<file path="src/rtl/sa_pkg.sv">
// Shared types, constants and beat-generation helper for the unpool expander.
package sa_pkg;

    localparam int unsigned SA_OUTPUT_WIDTH = 14;
    localparam int unsigned LANE_WIDTH      = SA_OUTPUT_WIDTH / 2;
    localparam int unsigned FIFO_DEPTH      = 4;   // power of 2, >= 2
    localparam int unsigned WINDOW          = 4;   // 2x2 window
    localparam int unsigned IDX_WIDTH       = 4;
    localparam int unsigned PHASE_WIDTH     = $clog2(WINDOW);
    localparam int unsigned CNT_WIDTH       = $clog2(FIFO_DEPTH) + 1;

    typedef enum logic {
        FILL_REPLICATE = 1'b0,
        FILL_ZERO_IDX  = 1'b1
    } fill_mode_e;

    typedef enum logic {
        IDLE = 1'b0,
        EMIT = 1'b1
    } unpool_state_e;

    typedef struct packed {
        logic [SA_OUTPUT_WIDTH-1:0] data;
        logic [IDX_WIDTH-1:0]       idx;
        logic                       out_model;
        fill_mode_e                 fill_mode;
    } unpool_entry_t;

    // Beat for window position ph: replicate, or zero everywhere except the argmax slot(s).
    function automatic logic [SA_OUTPUT_WIDTH-1:0] gen_beat(input unpool_entry_t e,
                                                             input logic [PHASE_WIDTH-1:0] ph);
        logic [SA_OUTPUT_WIDTH-1:0] beat;
        logic [LANE_WIDTH-1:0]      hi;
        logic [LANE_WIDTH-1:0]      lo;
        beat = '0;
        hi   = '0;
        lo   = '0;
        if (e.fill_mode == FILL_REPLICATE) begin
            beat = e.data;
        end else if (e.out_model) begin
            if (ph == e.idx[PHASE_WIDTH-1:0]) beat = e.data;
        end else begin
            if (ph == e.idx[2*PHASE_WIDTH-1 -: PHASE_WIDTH]) hi = e.data[SA_OUTPUT_WIDTH-1 -: LANE_WIDTH];
            if (ph == e.idx[PHASE_WIDTH-1:0])                lo = e.data[LANE_WIDTH-1:0];
            beat = {hi, lo};
        end
        return beat;
    endfunction

endpackage

</file>
<file path="src/rtl/unpool_expander_if.sv">
// Handshake/bus bundle between the unpool expander and its neighbours.
interface unpool_expander_if;
    import sa_pkg::*;

    logic                       unpool_enable;
    logic                       out_model;
    logic                       fill_mode;
    logic [SA_OUTPUT_WIDTH-1:0] in_data;
    logic [IDX_WIDTH-1:0]       in_idx;
    logic                       in_valid;
    logic                       in_ready;
    logic [SA_OUTPUT_WIDTH-1:0] out_data;
    logic                       out_valid;
    logic                       out_ready;
    logic                       out_last;
    logic [CNT_WIDTH-1:0]       fifo_count;

    // Upstream/downstream environment side
    modport master (
        output unpool_enable, out_model, fill_mode, in_data, in_idx, in_valid, out_ready,
        input  in_ready, out_data, out_valid, out_last, fifo_count
    );

    // Expander side
    modport slave (
        input  unpool_enable, out_model, fill_mode, in_data, in_idx, in_valid, out_ready,
        output in_ready, out_data, out_valid, out_last, fifo_count
    );

endinterface

</file>
<file path="src/rtl/unpool_fifo.sv">
// Synchronous FIFO of captured pooled samples; extra pointer bit separates full from empty.
module unpool_fifo
    import sa_pkg::*;
#(
    parameter int unsigned DEPTH = FIFO_DEPTH
) (
    input  logic                   clk,
    input  logic                   rst_n,
    input  logic                   push_i,
    input  logic                   pop_i,
    input  logic                   flush_i,
    input  unpool_entry_t          din_i,
    output unpool_entry_t          dout_o,
    output logic                   full_o,
    output logic                   empty_o,
    output logic [$clog2(DEPTH):0] count_o
);

    localparam int unsigned PTR_W = $clog2(DEPTH);

    unpool_entry_t    mem_q [DEPTH];
    logic [PTR_W:0]   wr_ptr_q, wr_ptr_d;
    logic [PTR_W:0]   rd_ptr_q, rd_ptr_d;
    logic [PTR_W:0]   count_q,  count_d;
    logic             do_push;
    logic             do_pop;

    assign full_o  = (wr_ptr_q[PTR_W] != rd_ptr_q[PTR_W]) &&
                     (wr_ptr_q[PTR_W-1:0] == rd_ptr_q[PTR_W-1:0]);
    assign empty_o = (wr_ptr_q == rd_ptr_q);
    assign do_push = push_i && !full_o && !flush_i;
    assign do_pop  = pop_i && !empty_o && !flush_i;
    assign dout_o  = mem_q[rd_ptr_q[PTR_W-1:0]];
    assign count_o = count_q;

    // Pointer and occupancy next-state; flush wins over any push/pop.
    always_comb begin
        wr_ptr_d = wr_ptr_q;
        rd_ptr_d = rd_ptr_q;
        count_d  = count_q;
        if (flush_i) begin
            wr_ptr_d = '0;
            rd_ptr_d = '0;
            count_d  = '0;
        end else begin
            if (do_push) wr_ptr_d = wr_ptr_q + (PTR_W+1)'(1);
            if (do_pop)  rd_ptr_d = rd_ptr_q + (PTR_W+1)'(1);
            case ({do_push, do_pop})
                2'b10:   count_d = count_q + (PTR_W+1)'(1);
                2'b01:   count_d = count_q - (PTR_W+1)'(1);
                default: count_d = count_q;
            endcase
        end
    end

    // Pointer/occupancy registers.
    always_ff @(posedge clk or negedge rst_n) begin
        if (!rst_n) begin
            wr_ptr_q <= '0;
            rd_ptr_q <= '0;
            count_q  <= '0;
        end else begin
            wr_ptr_q <= wr_ptr_d;
            rd_ptr_q <= rd_ptr_d;
            count_q  <= count_d;
        end
    end

    // Storage array; contents are don't-care until written.
    always_ff @(posedge clk) begin
        if (do_push) mem_q[wr_ptr_q[PTR_W-1:0]] <= din_i;
    end

endmodule

</file>
<file path="src/rtl/unpool_expander.sv">
// Re-expands each pooled sample into a WINDOW-beat stream (replicate or argmax zero-fill).
module unpool_expander
    import sa_pkg::*;
(
    input  logic               clk,
    input  logic               reset,
    unpool_expander_if.slave   bus
);

    unpool_state_e              state_q, state_d;
    logic [PHASE_WIDTH-1:0]     phase_q, phase_d;
    unpool_entry_t              hold_q, hold_d;
    logic [SA_OUTPUT_WIDTH-1:0] out_data_q, out_data_d;
    logic                       out_valid_q, out_valid_d;
    logic                       out_last_q, out_last_d;
    logic                       alive_q;

    unpool_entry_t              push_entry;
    unpool_entry_t              head_entry;
    logic                       fifo_push;
    logic                       fifo_pop;
    logic                       fifo_flush;
    logic                       fifo_full;
    logic                       fifo_empty;
    logic                       beat_accept;
    logic                       last_phase;

    // alive_q keeps in_ready low while reset is asserted.
    assign bus.in_ready = bus.unpool_enable && !fifo_full && alive_q;
    assign fifo_push    = bus.in_valid && bus.in_ready;
    assign fifo_flush   = !bus.unpool_enable;
    assign beat_accept  = out_valid_q && bus.out_ready;
    assign last_phase   = (phase_q == PHASE_WIDTH'(WINDOW - 1));

    assign push_entry = '{data:      bus.in_data,
                          idx:       bus.in_idx,
                          out_model: bus.out_model,
                          fill_mode: fill_mode_e'(bus.fill_mode)};

    assign bus.out_data  = out_data_q;
    assign bus.out_valid = out_valid_q;
    assign bus.out_last  = out_last_q;

    unpool_fifo #(
        .DEPTH (FIFO_DEPTH)
    ) u_fifo (
        .clk     (clk),
        .rst_n   (reset),
        .push_i  (fifo_push),
        .pop_i   (fifo_pop),
        .flush_i (fifo_flush),
        .din_i   (push_entry),
        .dout_o  (head_entry),
        .full_o  (fifo_full),
        .empty_o (fifo_empty),
        .count_o (bus.fifo_count)
    );

    // Output-stage FSM; outputs are precomputed from next state so they come straight from flops.
    always_comb begin
        state_d     = state_q;
        phase_d     = phase_q;
        hold_d      = hold_q;
        fifo_pop    = 1'b0;
        out_valid_d = 1'b0;
        out_data_d  = '0;
        out_last_d  = 1'b0;
        if (bus.unpool_enable) begin
            case (state_q)
                IDLE: begin
                    if (!fifo_empty) begin
                        fifo_pop = 1'b1;
                        hold_d   = head_entry;
                        phase_d  = '0;
                        state_d  = EMIT;
                    end
                end
                EMIT: begin
                    if (beat_accept) begin
                        if (last_phase) begin
                            phase_d = '0;
                            if (!fifo_empty) begin
                                // Back-to-back window, no bubble
                                fifo_pop = 1'b1;
                                hold_d   = head_entry;
                            end else begin
                                state_d = IDLE;
                            end
                        end else begin
                            phase_d = phase_q + PHASE_WIDTH'(1);
                        end
                    end
                end
                default: state_d = IDLE;
            endcase
            out_valid_d = (state_d == EMIT);
            out_data_d  = out_valid_d ? gen_beat(hold_d, phase_d) : '0;
            out_last_d  = out_valid_d && (phase_d == PHASE_WIDTH'(WINDOW - 1));
        end else begin
            // Disabled: discard the window in flight and idle
            state_d = IDLE;
            phase_d = '0;
        end
    end

    // State and registered outputs.
    always_ff @(posedge clk or negedge reset) begin
        if (!reset) begin
            state_q     <= IDLE;
            phase_q     <= '0;
            hold_q      <= '0;
            out_data_q  <= '0;
            out_valid_q <= 1'b0;
            out_last_q  <= 1'b0;
            alive_q     <= 1'b0;
        end else begin
            state_q     <= state_d;
            phase_q     <= phase_d;
            hold_q      <= hold_d;
            out_data_q  <= out_data_d;
            out_valid_q <= out_valid_d;
            out_last_q  <= out_last_d;
            alive_q     <= 1'b1;
        end
    end

endmodule

</file>
<file path="src/flat_wrapper.sv">
// flat-port wrapper written by rule: the top's interface ports become plain ports
module unpool_expander_flat import sa_pkg::*;
  (clk, reset, bus_unpool_enable, bus_out_model, bus_fill_mode, bus_in_data, bus_in_idx, bus_in_valid, bus_out_ready, bus_in_ready, bus_out_data, bus_out_valid, bus_out_last, bus_fifo_count);
  unpool_expander_if bus_i ();
  input  logic clk;
  input  logic reset;
  input wire logic [$bits(bus_i.unpool_enable)-1:0] bus_unpool_enable;
  input wire logic [$bits(bus_i.out_model)-1:0] bus_out_model;
  input wire logic [$bits(bus_i.fill_mode)-1:0] bus_fill_mode;
  input wire logic [$bits(bus_i.in_data)-1:0] bus_in_data;
  input wire logic [$bits(bus_i.in_idx)-1:0] bus_in_idx;
  input wire logic [$bits(bus_i.in_valid)-1:0] bus_in_valid;
  input wire logic [$bits(bus_i.out_ready)-1:0] bus_out_ready;
  output wire logic [$bits(bus_i.in_ready)-1:0] bus_in_ready;
  output wire logic [$bits(bus_i.out_data)-1:0] bus_out_data;
  output wire logic [$bits(bus_i.out_valid)-1:0] bus_out_valid;
  output wire logic [$bits(bus_i.out_last)-1:0] bus_out_last;
  output wire logic [$bits(bus_i.fifo_count)-1:0] bus_fifo_count;
  assign bus_i.unpool_enable = bus_unpool_enable;
  assign bus_i.out_model = bus_out_model;
  assign bus_i.fill_mode = bus_fill_mode;
  assign bus_i.in_data = bus_in_data;
  assign bus_i.in_idx = bus_in_idx;
  assign bus_i.in_valid = bus_in_valid;
  assign bus_i.out_ready = bus_out_ready;
  assign bus_in_ready = bus_i.in_ready;
  assign bus_out_data = bus_i.out_data;
  assign bus_out_valid = bus_i.out_valid;
  assign bus_out_last = bus_i.out_last;
  assign bus_fifo_count = bus_i.fifo_count;
  unpool_expander u_core (.clk(clk), .reset(reset), .bus(bus_i));
endmodule
</file>
<file path="config.mk">
export PLATFORM = ihp-sg13g2
export DESIGN_NAME = unpool_expander_flat
export DESIGN_NICKNAME = d
export VERILOG_FILES = /design/src/rtl/sa_pkg.sv /design/src/rtl/unpool_expander_if.sv /design/src/rtl/unpool_fifo.sv /design/src/rtl/unpool_expander.sv /design/src/flat_wrapper.sv
export SDC_FILE = /design/constraint.sdc
export NUM_CORES = 1
export LEC_CHECK = 0
export ABC_AREA = 1
export BUFFER_PORTS_ARGS = -buffer_cell sg13g2_buf_4
export CAP_MARGIN = 30
export CELL_PAD_IN_SITES_DETAIL_PLACEMENT = 1
export CELL_PAD_IN_SITES_GLOBAL_PLACEMENT = 2
export CORE_MARGIN = 25
export CORE_UTILIZATION = 43
export CTS_CLUSTER_DIAMETER = 120
export DETAILED_ROUTE_END_ITERATION = 12
export GPL_TIMING_DRIVEN = 0
export PLACE_DENSITY = 0.95
export SETUP_SLACK_MARGIN = 0.02
export SLEW_MARGIN = 10
export SYNTH_ARGS = -nofsm -noshare
export SYNTH_HDL_FRONTEND = slang
export SYNTH_SLANG_ARGS = --single-unit
</file>
<file path="constraint.sdc">
create_clock -name clk -period 2.7 [get_ports clk]
set_clock_uncertainty 0.1 [all_clocks]
set_input_delay 0.27 -clock clk [delete_from_list [all_inputs] [get_ports clk]]
set_output_delay 0.27 -clock clk [all_outputs]
set_load 0.05 [all_outputs]
</file>
Yosys cells after proc, flatten, opt, wreduce, memory -nomap -nowiden
Memories as Yosys holds them, arrays and structs flattened.
Cells that the tools add are included.
{"block": "totals", "rom_bits": 0, "in_bits": 25, "n_memories": 1, "latchBits": 0, "out_inout_bits": 20, "register_bits": 48, "mem_bits_rw": 80}
{"memory": "u_core.u_fifo.mem_q", "depth": 4, "width": 20, "rd": 1, "rd_ports_with_merged_regs": 0, "wr": 1, "line": "unpool_fifo.sv:21", "source": "unpool_entry_t mem_q [DEPTH];"}
{"block": "op_classes", "n_eq_ne": 12, "n_mul": 0, "n_lt_le_gt_ge": 0, "n_div": 0, "n_shift": 0, "n_reduce_logical": 12, "n_bitwise": 1, "muxes": 37, "addsub": 5}
{"op": "2-to-1 mux 20 bit", "n": 4}
{"op": "2-to-1 mux 14 bit", "n": 5}
{"op": "case mux 20 bit (2 select lines)", "n": 1}
{"op": "2-to-1 mux 3 bit", "n": 5}
{"op": "2-to-1 mux 7 bit", "n": 2}
{"op": "2-to-1 mux 1 bit", "n": 11}
{"op": "logical AND 1 bit", "n": 10}
{"op": "2-to-1 mux 2 bit", "n": 5}
{"op": "adder 3 x 1 -> 3 bit, second input constant", "n": 3}
{"op": "== test 2 bit", "n": 3}
{"op": "== test 2 bit, second input constant", "n": 3}
{"op": "case mux 3 bit (2 select lines)", "n": 1}
{"op": "inequality test 2 x 1 -> 1 bit, second input constant", "n": 2}
{"op": "case mux 1 bit (2 select lines)", "n": 2}
{"op": "case mux 2 bit (2 select lines)", "n": 1}
{"op": "== test 3 bit", "n": 1}
{"op": "inequality test 3 x 1 -> 1 bit, second input constant", "n": 1}
{"op": "subtractor 3 x 1 -> 3 bit, second input constant", "n": 1}
{"op": "adder 2 x 1 -> 2 bit, second input constant", "n": 1}
{"op": "== test 2 x 1 -> 1 bit, second input constant", "n": 1}
{"op": "zero test 1 bit", "n": 2}
{"op": "inequality test 1 bit", "n": 1}
{"op": "NOT 1 bit", "n": 1}

Logic depth before layout (Yosys ltp)
Gate-level depths: netlist of run 1.
{"block": "logic_depth", "word_depth": 12, "mapped_depth": 14, "ltp_nobuf": 13}

By module
Synthesis of run 1 repeated with hierarchy kept, for this count alone.
{"block": "hier_totals", "hier_cells": 658, "area_unflattened_um2": 10927.3}
{"mod": "unpool_fifo", "n_inst": 1, "seq_area_each_um2": 4360.0, "cells_each": 446, "area_each_um2": 7523.6}
{"mod": "unpool_expander", "n_inst": 1, "seq_area_each_um2": 1910.6, "cells_each": 212, "area_each_um2": 3403.8}

Worst setup path before layout of run 1
Ideal clock, no wire load.
{"block": "synth_path", "path_kind": "reg-to-reg", "from": "reg u_core.u_fifo.rd_ptr_q[1]", "to": "mem u_core.u_fifo.mem_q[3][3] (netlist bit)", "slack_ns": 1.008, "stages_incl_launch_ff": 14, "arrival_ns": 1.465, "setup_ns": 0.127, "synth_period_minus_slack_ns": 1.692, "required_time_ns": 2.473, "path_buffers": 3, "path_cell_list": "dfrbpq_1 > buf_8 > xnor2_1 > nand2_1 > nor2_1 > nor2_1 > nand2_1 > inv_1 > nand2_1 > nor2_1 > buf_2 > buf_4 > nand2_1 > o21ai_1"}
{"block": "synth_between", "elab_chain_cells": 10}
{"item": "from (decl)", "line": "unpool_fifo.sv:23", "source": "logic [PTR_W:0] rd_ptr_q, rd_ptr_d;"}
{"item": "from (signal assigned)", "line": "unpool_fifo.sv:64", "source": "rd_ptr_q <= rd_ptr_d;"}
{"item": "== test 2 bit", "line": "unpool_fifo.sv:29", "source": "(wr_ptr_q[PTR_W-1:0] == rd_ptr_q[PTR_W-1:0]);"}
{"item": "logical AND 1 bit", "line": "unpool_fifo.sv:28", "source": "assign full_o = (wr_ptr_q[PTR_W] != rd_ptr_q[PTR_W]) &&"}
{"item": "zero test 1 bit", "line": "unpool_expander.sv:29", "source": "assign bus.in_ready = bus.unpool_enable && !fifo_full && alive_q;"}
{"item": "logical AND 1 bit (2 in series)", "line": "unpool_expander.sv:29"}
{"item": "via bus_in_ready", "line": "flat_wrapper.sv:14", "source": "output wire logic [$bits(bus_i.in_ready)-1:0] bus_in_ready;"}
{"item": "logical AND 1 bit", "line": "unpool_expander.sv:30", "source": "assign fifo_push = bus.in_valid && bus.in_ready;"}
{"item": "logical AND 1 bit (2 in series)", "line": "unpool_fifo.sv:31", "source": "assign do_push = push_i && !full_o && !flush_i;"}
{"item": "2-to-1 mux 1 bit", "line": "unpool_fifo.sv:71", "source": "if (do_push) mem_q[wr_ptr_q[PTR_W-1:0]] <= din_i;"}
{"item": "2-to-1 mux 1 bit (not written as such)", "line": "unpool_fifo.sv:71"}
{"item": "to (decl)", "line": "unpool_fifo.sv:21"}
The timed path passes the listed nets, and every way through them passes these cells.

Worst setup path in the final report of run 1
{"block": "layout_path", "from": "reg u_core.u_fifo.rd_ptr_q[1]", "to": "mem u_core.u_fifo.mem_q[3][5] (netlist bit)"}
{"block": "layout_between", "elab_chain_cells": 10}
{"item": "== test 2 bit *", "line": "unpool_fifo.sv:29"}
{"item": "logical AND 1 bit *", "line": "unpool_fifo.sv:28"}
{"item": "zero test 1 bit *", "line": "unpool_fifo.sv:31, unpool_expander.sv:29"}
{"item": "logical AND 1 bit (2 in series)", "line": "unpool_expander.sv:29"}
{"item": "logical AND 1 bit", "line": "unpool_expander.sv:30"}
{"item": "logical AND 1 bit * (2 in series)", "line": "unpool_fifo.sv:31"}
{"item": "2-to-1 mux 1 bit *", "line": "unpool_fifo.sv:71"}
{"item": "2-to-1 mux 1 bit (not written as such) *", "line": "unpool_fifo.sv:71"}
Mark *: on every way between the ends. The rest lies on a longest branch, timed or not.

==> impl_metrics.csv, run 1 <==
group,metric,value,unit
worst_setup_path,worst-path-buf-inv,6,
worst_setup_path,crit_type,"flop to flop",
global_route,track_usage,8.107,%
worst_setup_path,worstPathMaxFanout,8,
timing,maxSlewHeadroom,86.06,%
floorplanning,fp-row-count,41,
logic_synthesis,ys_seq_area_share,59.37,%
clocking,clk_latency,370,ps
floorplanning,die_w,206.7,um
floorplanning,die_area,42730,sq um
worst_setup_path,critPathRequiredTime,2830,ps
logic_synthesis,synth.ff_latch_count,128,
logic_synthesis,avgSynthCellArea,16.58,sq um
logic_synthesis,postSynthCellCount,637,
floorplanning,core-area,24180,sq um
route,firstDrtPassIters,4,
timing,layout_min_cycle_time,2219,ps
run_status,failed_checks,"max-fanout violations",
cells_and_area,final_nets,882,
hold_path,min_path_type,"primary input to flop",
clocking,post_cts_resized,0,
worst_setup_path,slowest_delay,250,ps
run,maxCapViolCount,0,
logic_synthesis,synth_top_area_share,59.37,%
timing,tightest_slew,349.6,ps
pwr,power.leakage,669.3,nW
logic_synthesis,synth_comb_area_leader,"simple AND/OR/NAND/NOR gates",
timing,drv_fanout,1,
logic_synthesis,postSynth.topFlopCell,"dfrbpq_1",
route,ant_nets,0,
clocking,htreeDepth,5,
cells_and_area,antenna_cells,0,
run_status,status,"finished with violations",
clocking,holdBufCountCts,2,
route,dr_total_vias,4976,
floorplanning,die_h,206.7,um
route,routed_wl,24.99,mm
floorplanning,nWellTaps,0,
timing,finalMaxSlewViolations,0,
timing,hold_viol,0,
global_route,grt_pass1_wl,38.66,mm
clocking,clk_path_buf_depth,3,
place,dp.cells,804,
logic_synthesis,syn_area,10560,sq um
route,drt_drc_violations_left,0,
worst_setup_path,cpMaxStageDelayCell,"buf_1",
logic_synthesis,synthTopCellsByCount,"nand2_1 (134), dfrbpq_1 (128), o21ai_1 (115)",
logic_synthesis,synth_most_common_cell,"nand2_1",
logic_synthesis,synth_top_area_cell,"dfrbpq_1",
worst_setup_path,start_kind,"flop",
logic_synthesis,synth_mux_area_share,1.031,%
pwr,ir_drop,9646,uV
cells_and_area,drive_above_1_share,13.92,%
place,globalplace.congestion,0.5030,
route,avgRoutedWirePerCell,29.23,um
worst_setup_path,path_delay_family,"buffers and inverters",
timing,setup_slack,481.1,ps
timing,finalSetupTns,0,ps
global_route,grt_pass1_vias,5413,
clocking,clockRootBuffer,"buf_8",
place,place_ws,521.4,ps
pwr,power,7.501,mW
floorplanning,start_util,43.68,%
place,hpwl,18.72,mm
clocking,clk_pin_slew,20,ps
timing,rsz0062_at_grt,"false",
logic_synthesis,synthTopCellsByArea,"dfrbpq_1 (59%), o21ai_1 (9.9%), nand2_1 (9.2%), nor2_1 (3.9%), a21oi_1 (2.3%)",
global_route,gr-total-overflow,0,
logic_synthesis,synth-simple-area-share,18.90,%
clocking,postCtsSetupBuffers,0,
cells_and_area,fillCellCount,1585,
logic_synthesis,synth-compound-area-share,14.34,%
route,drt_iter0_drc,274,
global_route,grt_max_degree,17,
place,dpl_cell_area,12090,sq um
floorplanning,io_pins,45,
global_route,antenna_found_initial,0,
route,viasPerCell,5.820,
cells_and_area,syn2layout_area_growth,29.05,%
timing,setup_viol_count_final,0,
logic_synthesis,yosys_warnings,1,
timing,max_freq,0.4507,GHz
clocking,numCtsBuffers,49,
cells_and_area,layoutNonFillerInstCount,855,
clocking,cts_tree,"built",
place,io_buffers,44,
logic_synthesis,yosys.area_share.xor_xnor,0.9621,%
worst_setup_path,critical_path_arrival,2350,ps
worst_setup_path,end_kind,"flop",
clocking,clock-sinks,128,
worst_setup_path,crit_chain,"buf_8 > buf_1 > xnor2_1 > nand2_1 > nor2_1 > nor2_1 > nand2_1 > inv_1 > nand2_1 > nor2_1 > buf_2 > buf_4 > buf_1 > nor2_1 > a21oi_1",
logic_synthesis,ys_types,28,
cells_and_area,fin_area,13630,sq um
worst_setup_path,crit_top_cell,"nor2_1",
pwr,power_density,550.4,nW/um^2
timing,fin_crit_sh,82.18,%
[area by class of cell]
| class | count | area, sq um | area share [%] |
|---|---|---|---|
| tie cells | 81 | 587.9 | 4.313 |
| inverters | 45 | 252.2 | 1.850 |
| clock buffers | 49 | 1504 | 11.04 |
| multi-input cells | 428 | 3721 | 27.30 |
| repair buffers | 89 | 983.4 | 7.215 |
| plain buffers | 35 | 310.3 | 2.276 |
| flip-flops and latches | 128 | 6271 | 46.01 |
[per-layer routing]
layer,routed length (um),global-route usage (%),vias up,share of wire (%)
Metal1,-,-,2564,-
Metal2,13470,20.65,2299,54
Metal3,10380,12.10,113,42
Metal4,1139,0.6869,0,4.6
Metal5,0,0,-,0
[cells by family (layout without fill, tap and decap cells)]
group / Yosys count / after routing
multiplexers: 6 / 6
other: 1 / 81
XOR/XNOR: 7 / 7
AND/OR/NAND/NOR: 255 / 255
AO/OA/AOI/OAI: 160 / 160
buffers and inverters: 80 / 218
flip-flops: 128 / 128
[power breakdown]
group	internal [mW]	switching, mW	total, mW
registers	3.14	0.125	3.26
clock network	1.75	0.713	2.47
logic	0.620	1.15	1.77
total	5.51	1.99	7.50
[path summary, 6_finish.rpt]
check                                               start                          to  slack (ps)  depth (start not counted)
worst max-delay path            u_core.u_fifo.rd_ptr_q[1]   u_core.u_fifo.mem_q[3][5]         480                         15
worst min-delay path                       bus_in_data[5]  u_core.u_fifo.mem_q[3][11]          30                          3
worst max register to register  u_core.u_fifo.rd_ptr_q[1]   u_core.u_fifo.mem_q[3][5]         480                         15
worst min register to register  u_core.u_fifo.mem_q[0][2]   u_core.u_fifo.mem_q[0][2]         190                          2
max in group asynchronous                           reset            u_core.hold_q[7]        1920                          4
min in group asynchronous                           reset              u_core.state_q         260                          3
[stage by stage]
stage | util (%) | hold slack, ps
3_3_place_gp | 48.73 | 176.5
6_report | 56.38 | 30.19
2_1_floorplan | - | 165.7
5_1_grt | 56.38 | 22.27
4_1_cts | 56.38 | 3.378
3_5_place_dp | 50.02 | 183.3
[registers in the layout, indices dropped and copies added, names as in the netlist]
name,cells
u_core.u_fifo.mem_q,80
u_core.bus.out_last,1
u_core.alive_q,1
u_core.phase_q,2
u_core.u_fifo.rd_ptr_q,3
u_core.u_fifo.count_o,3
u_core.state_q,1
u_core.hold_q,20
u_core.u_fifo.wr_ptr_q,3
u_core.bus.out_data,14
[layout by cell type (no fill, tap or decap)]
cell,n
a22oi_1,9
dfrbpq_1,128
buf_4,47
a21oi_2,1
dlygate4sd3_1,2
inv_1,41
xnor2_1,6
o21ai_1,115
mux2_1,6
nand3b_1,3
nor2_1,57
nand3_1,12
a21o_1,1
tiehi,81
nand2_2,3
xor2_1,1
buf_16,16
nand2b_1,14
nand2_1,134
inv_2,4
nor3_1,18
nor2_2,3
buf_8,34
buf_1,64
and3_1,1
a221oi_1,7
nor2b_2,1
buf_2,10
nor2b_1,9
a21oi_1,27
[tightest hold or removal path, stage by stage]
cell,delay [ps]
buf_4,60
inv_1,70
a21oi_1,70
(Power assumes the default switching activity.)
==> run 2, diff against run 1 <==
Settings changed: ABC_AREA 1 to 0, CORE_UTILIZATION 43 to 45, PLACE_DENSITY 0.95 to 0.9.
Clock period 2.7 ns to 2.31 ns, I/O delays scaled along.
==> run 2 against run 1 <==
  * Largest power group unchanged
  * Critical path depth shrank 7
  * The flow still finishes with violations (max-fanout violations)
  * Combinational power shrank 12%
  * Critical endpoint is now u_core.bus.out_data[13]
  * First-iteration DRC count shrank 53%
  * Largest cell class unchanged
  * Fmax grew 7.0%
==> impl_metrics.csv, run 2 <==
group,metric,value,unit
pwr,power_density,589.0,nW/um^2
global_route,grt_max_degree,17,
timing,finalSetupTns,0,ps
hold_path,min_path_type,"primary input to flop",
timing,hold_viol,0,
floorplanning,die_area,41640,sq um
worst_setup_path,crit_path_start,"u_core.u_fifo.rd_ptr_q[0]",
cells_and_area,largest_reg_flops,80,
cells_and_area,drive_above_1_share,19.49,%
worst_setup_path,crit_chain,"buf_8 > buf_2 > buf_1 > buf_2 > buf_1 > mux4_1 > nand2_1 > a221oi_1",
route,drt_iter0_drc,130,
worst_setup_path,worst-path-stages,8,
floorplanning,io_pins,45,
logic_synthesis,ys_types,32,
worst_setup_path,r2r-start,"u_core.u_fifo.rd_ptr_q[0]",
route,wl_metal2,11.24,mm
clocking,clk_latency,370,ps
place,io_buffers,42,
worst_setup_path,path_delay_family,"buffers and inverters",
run_status,failed_checks,"max-fanout violations",
cells_and_area,syn2layout_area_growth,30.19,%
route,dr_total_vias,3829,
route,ant_nets,0,
timing,rsz0062_at_grt,"false",
logic_synthesis,synthTopCellsByCount,"dfrbpq_1 (128), mux2_1 (110), nand2_1 (21)",
clocking,cts_tree,"built",
logic_synthesis,synth.ff_latch_count,128,
route,drt_drc_violations_left,0,
timing,drv_fanout,1,
pwr,power.leakage,646.1,nW
worst_setup_path,end_kind,"flop",
run_status,status,"finished with violations",
logic_synthesis,ys_seq_area_share,58.72,%
timing,finalMaxSlewViolations,0,
clocking,clock-sinks,128,
logic_synthesis,synth_top_area_share,58.72,%
cells_and_area,final_common_cell,"dfrbpq_1",
logic_synthesis,yosys_warnings,1,
timing,layout_min_cycle_time,2074,ps
clocking,clk_path_buf_depth,3,
timing,finalHoldWorstSlack,26.67,ps
place,hpwl,14.46,mm
place,globalplace.congestion,0.4935,
worst_setup_path,critPathRequiredTime,2430,ps
route,route.metal4.wl,307,um
place,dpl_cell_area,12070,sq um
cells_and_area,antenna_cells,0,
route,routed_wl,20.33,mm
global_route,grt_pass1_vias,4303,
logic_synthesis,synth_most_common_cell,"dfrbpq_1",
worst_setup_path,reg2reg_depth,8,
clocking,numCtsBuffers,49,
pwr,ir_drop,7895,uV
worst_setup_path,ff2ff_setup_slack,240,ps
worst_setup_path,crit_type,"flop to flop",
worst_setup_path,slowest_delay,380,ps
route,wl_metal3,8.778,mm
cells_and_area,fin_area,13900,sq um
worst_setup_path,worst-path-buf-inv,5,
logic_synthesis,synthTopCellsByArea,"dfrbpq_1 (59%), mux2_1 (19%), mux4_1 (7.1%), nand2_1 (1.4%), xor2_1 (1.4%)",
clocking,htreeDepth,5,
global_route,antenna_found_initial,0,
logic_synthesis,postSynth.topFlopCell,"dfrbpq_1",
cells_and_area,final_util,59.87,%
floorplanning,die_w,204.1,um
floorplanning,die_h,204.1,um
route,avgRoutedWirePerCell,32.23,um
hold_path,hold_depth,2,
pwr,power,8.190,mW
timing,fin_crit_sh,89.78,%
floorplanning,start_util,45.98,%
timing,maxSlewHeadroom,82.33,%
route,viasPerCell,6.068,
run,maxCapViolCount,0,
worst_setup_path,critical_path_arrival,2200,ps
floorplanning,fp-row-count,40,
timing,tightest_slew,443.2,ps
worst_setup_path,worstPathMaxFanout,8,
timing,max_freq,0.4822,GHz
worst_setup_path,start_kind,"flop",
logic_synthesis,postSynthCellCount,412,
logic_synthesis,synth_top_area_cell,"dfrbpq_1",
global_route,gr-total-overflow,0,
clocking,clk_pin_slew,20,ps
clocking,clockRootBuffer,"buf_8",
cells_and_area,final_nets,658,
global_route,grt_pass1_wl,31.56,mm
floorplanning,core-area,23220,sq um
timing,setup_viol_count_final,0,
worst_setup_path,cpMaxStageDelayCell,"buf_1",
route,firstDrtPassIters,6,
logic_synthesis,avgSynthCellArea,25.92,sq um
hold_path,min_from,"bus_unpool_enable",
logic_synthesis,syn_area,10680,sq um
cells_and_area,layout_common_cells,"dfrbpq_1 (128), mux2_1 (110), tiehi (81)",
floorplanning,nWellTaps,0,
global_route,track_usage,6.761,%
==> run 2: path summary, 6_finish.rpt <==
check / endpoint
setup reg to reg: u_core.bus.out_data[13]
hold reg to reg: u_core.bus.out_data[8]
min in group asynchronous: u_core.u_fifo.count_o[1]
setup / recovery: u_core.bus.out_data[13]
max in group asynchronous: u_core.bus.out_data[3]
hold / removal: u_core.u_fifo.count_o[1]
==> run 2: worst reg2reg max path, stage delays in order (launching register included) <==
cell,delay [ps]
dfrbpq_1,190
buf_8,100
buf_2,120
buf_1,380
buf_2,240
buf_1,310
mux4_1,280
nand2_1,80
a221oi_1,130
==> run 2: where the power goes <==
part	internal [mW]	switching, mW	total (mW)
registers	3.61	0.156	3.77
clock network	2.05	0.823	2.87
logic	0.792	0.759	1.55
total	6.45	1.74	8.19
==> run 2: repair_timing <==
item	4_1_cts	5_1_grt
gates resized for setup	0	0
endpoints found under the setup margin	0	0
hold buffers	20	0
endpoints found under the hold margin	80	0
setup buffers	0	0
==> run 2: per-layer routing <==
layer	track usage, %	share of wire [%]	vias to the layer above
Metal5	0	0.034	-
Metal4	0.07382	1.5	2
Metal3	10.50	43	48
Metal2	17.20	55	1791
Metal1	-	-	1988
==> run 2: area by class of cell <==
cell class,instances,area (sq um)
Buffer,30,384.7
Clock buffer,49,1504
Fill cell,1295,9321
Inverter,5,27.22
Multi-Input combinational cell,248,3990
Sequential cell,128,6271
Tie cell,81,587.9
Timing Repair Buffer,90,1139
==> run 2: cell families (layout without fill, tap and decap cells) <==
family | count (synthesis) | count (layout) | share of synthesized area [%]
muxes | 130 | 130 | 25.82
DFF | 128 | 128 | 58.72
and+or+nand+nor | 74 | 74 | 6.371
buffers and inverters | 35 | 174 | 3.857
AOI/OAI and AO/OA | 28 | 28 | 2.990
xor gates and xnor gates | 16 | 16 | 2.175
other | 1 | 81 | 0.06796
==> run 2: metrics by stage <==
step,std cells,setup slack (ps)
floorplan,492,847.4
global placement,534,608.9
detailed placement,562,237.8
CTS,631,201.6
global route,631,115.3
finish,631,236.1
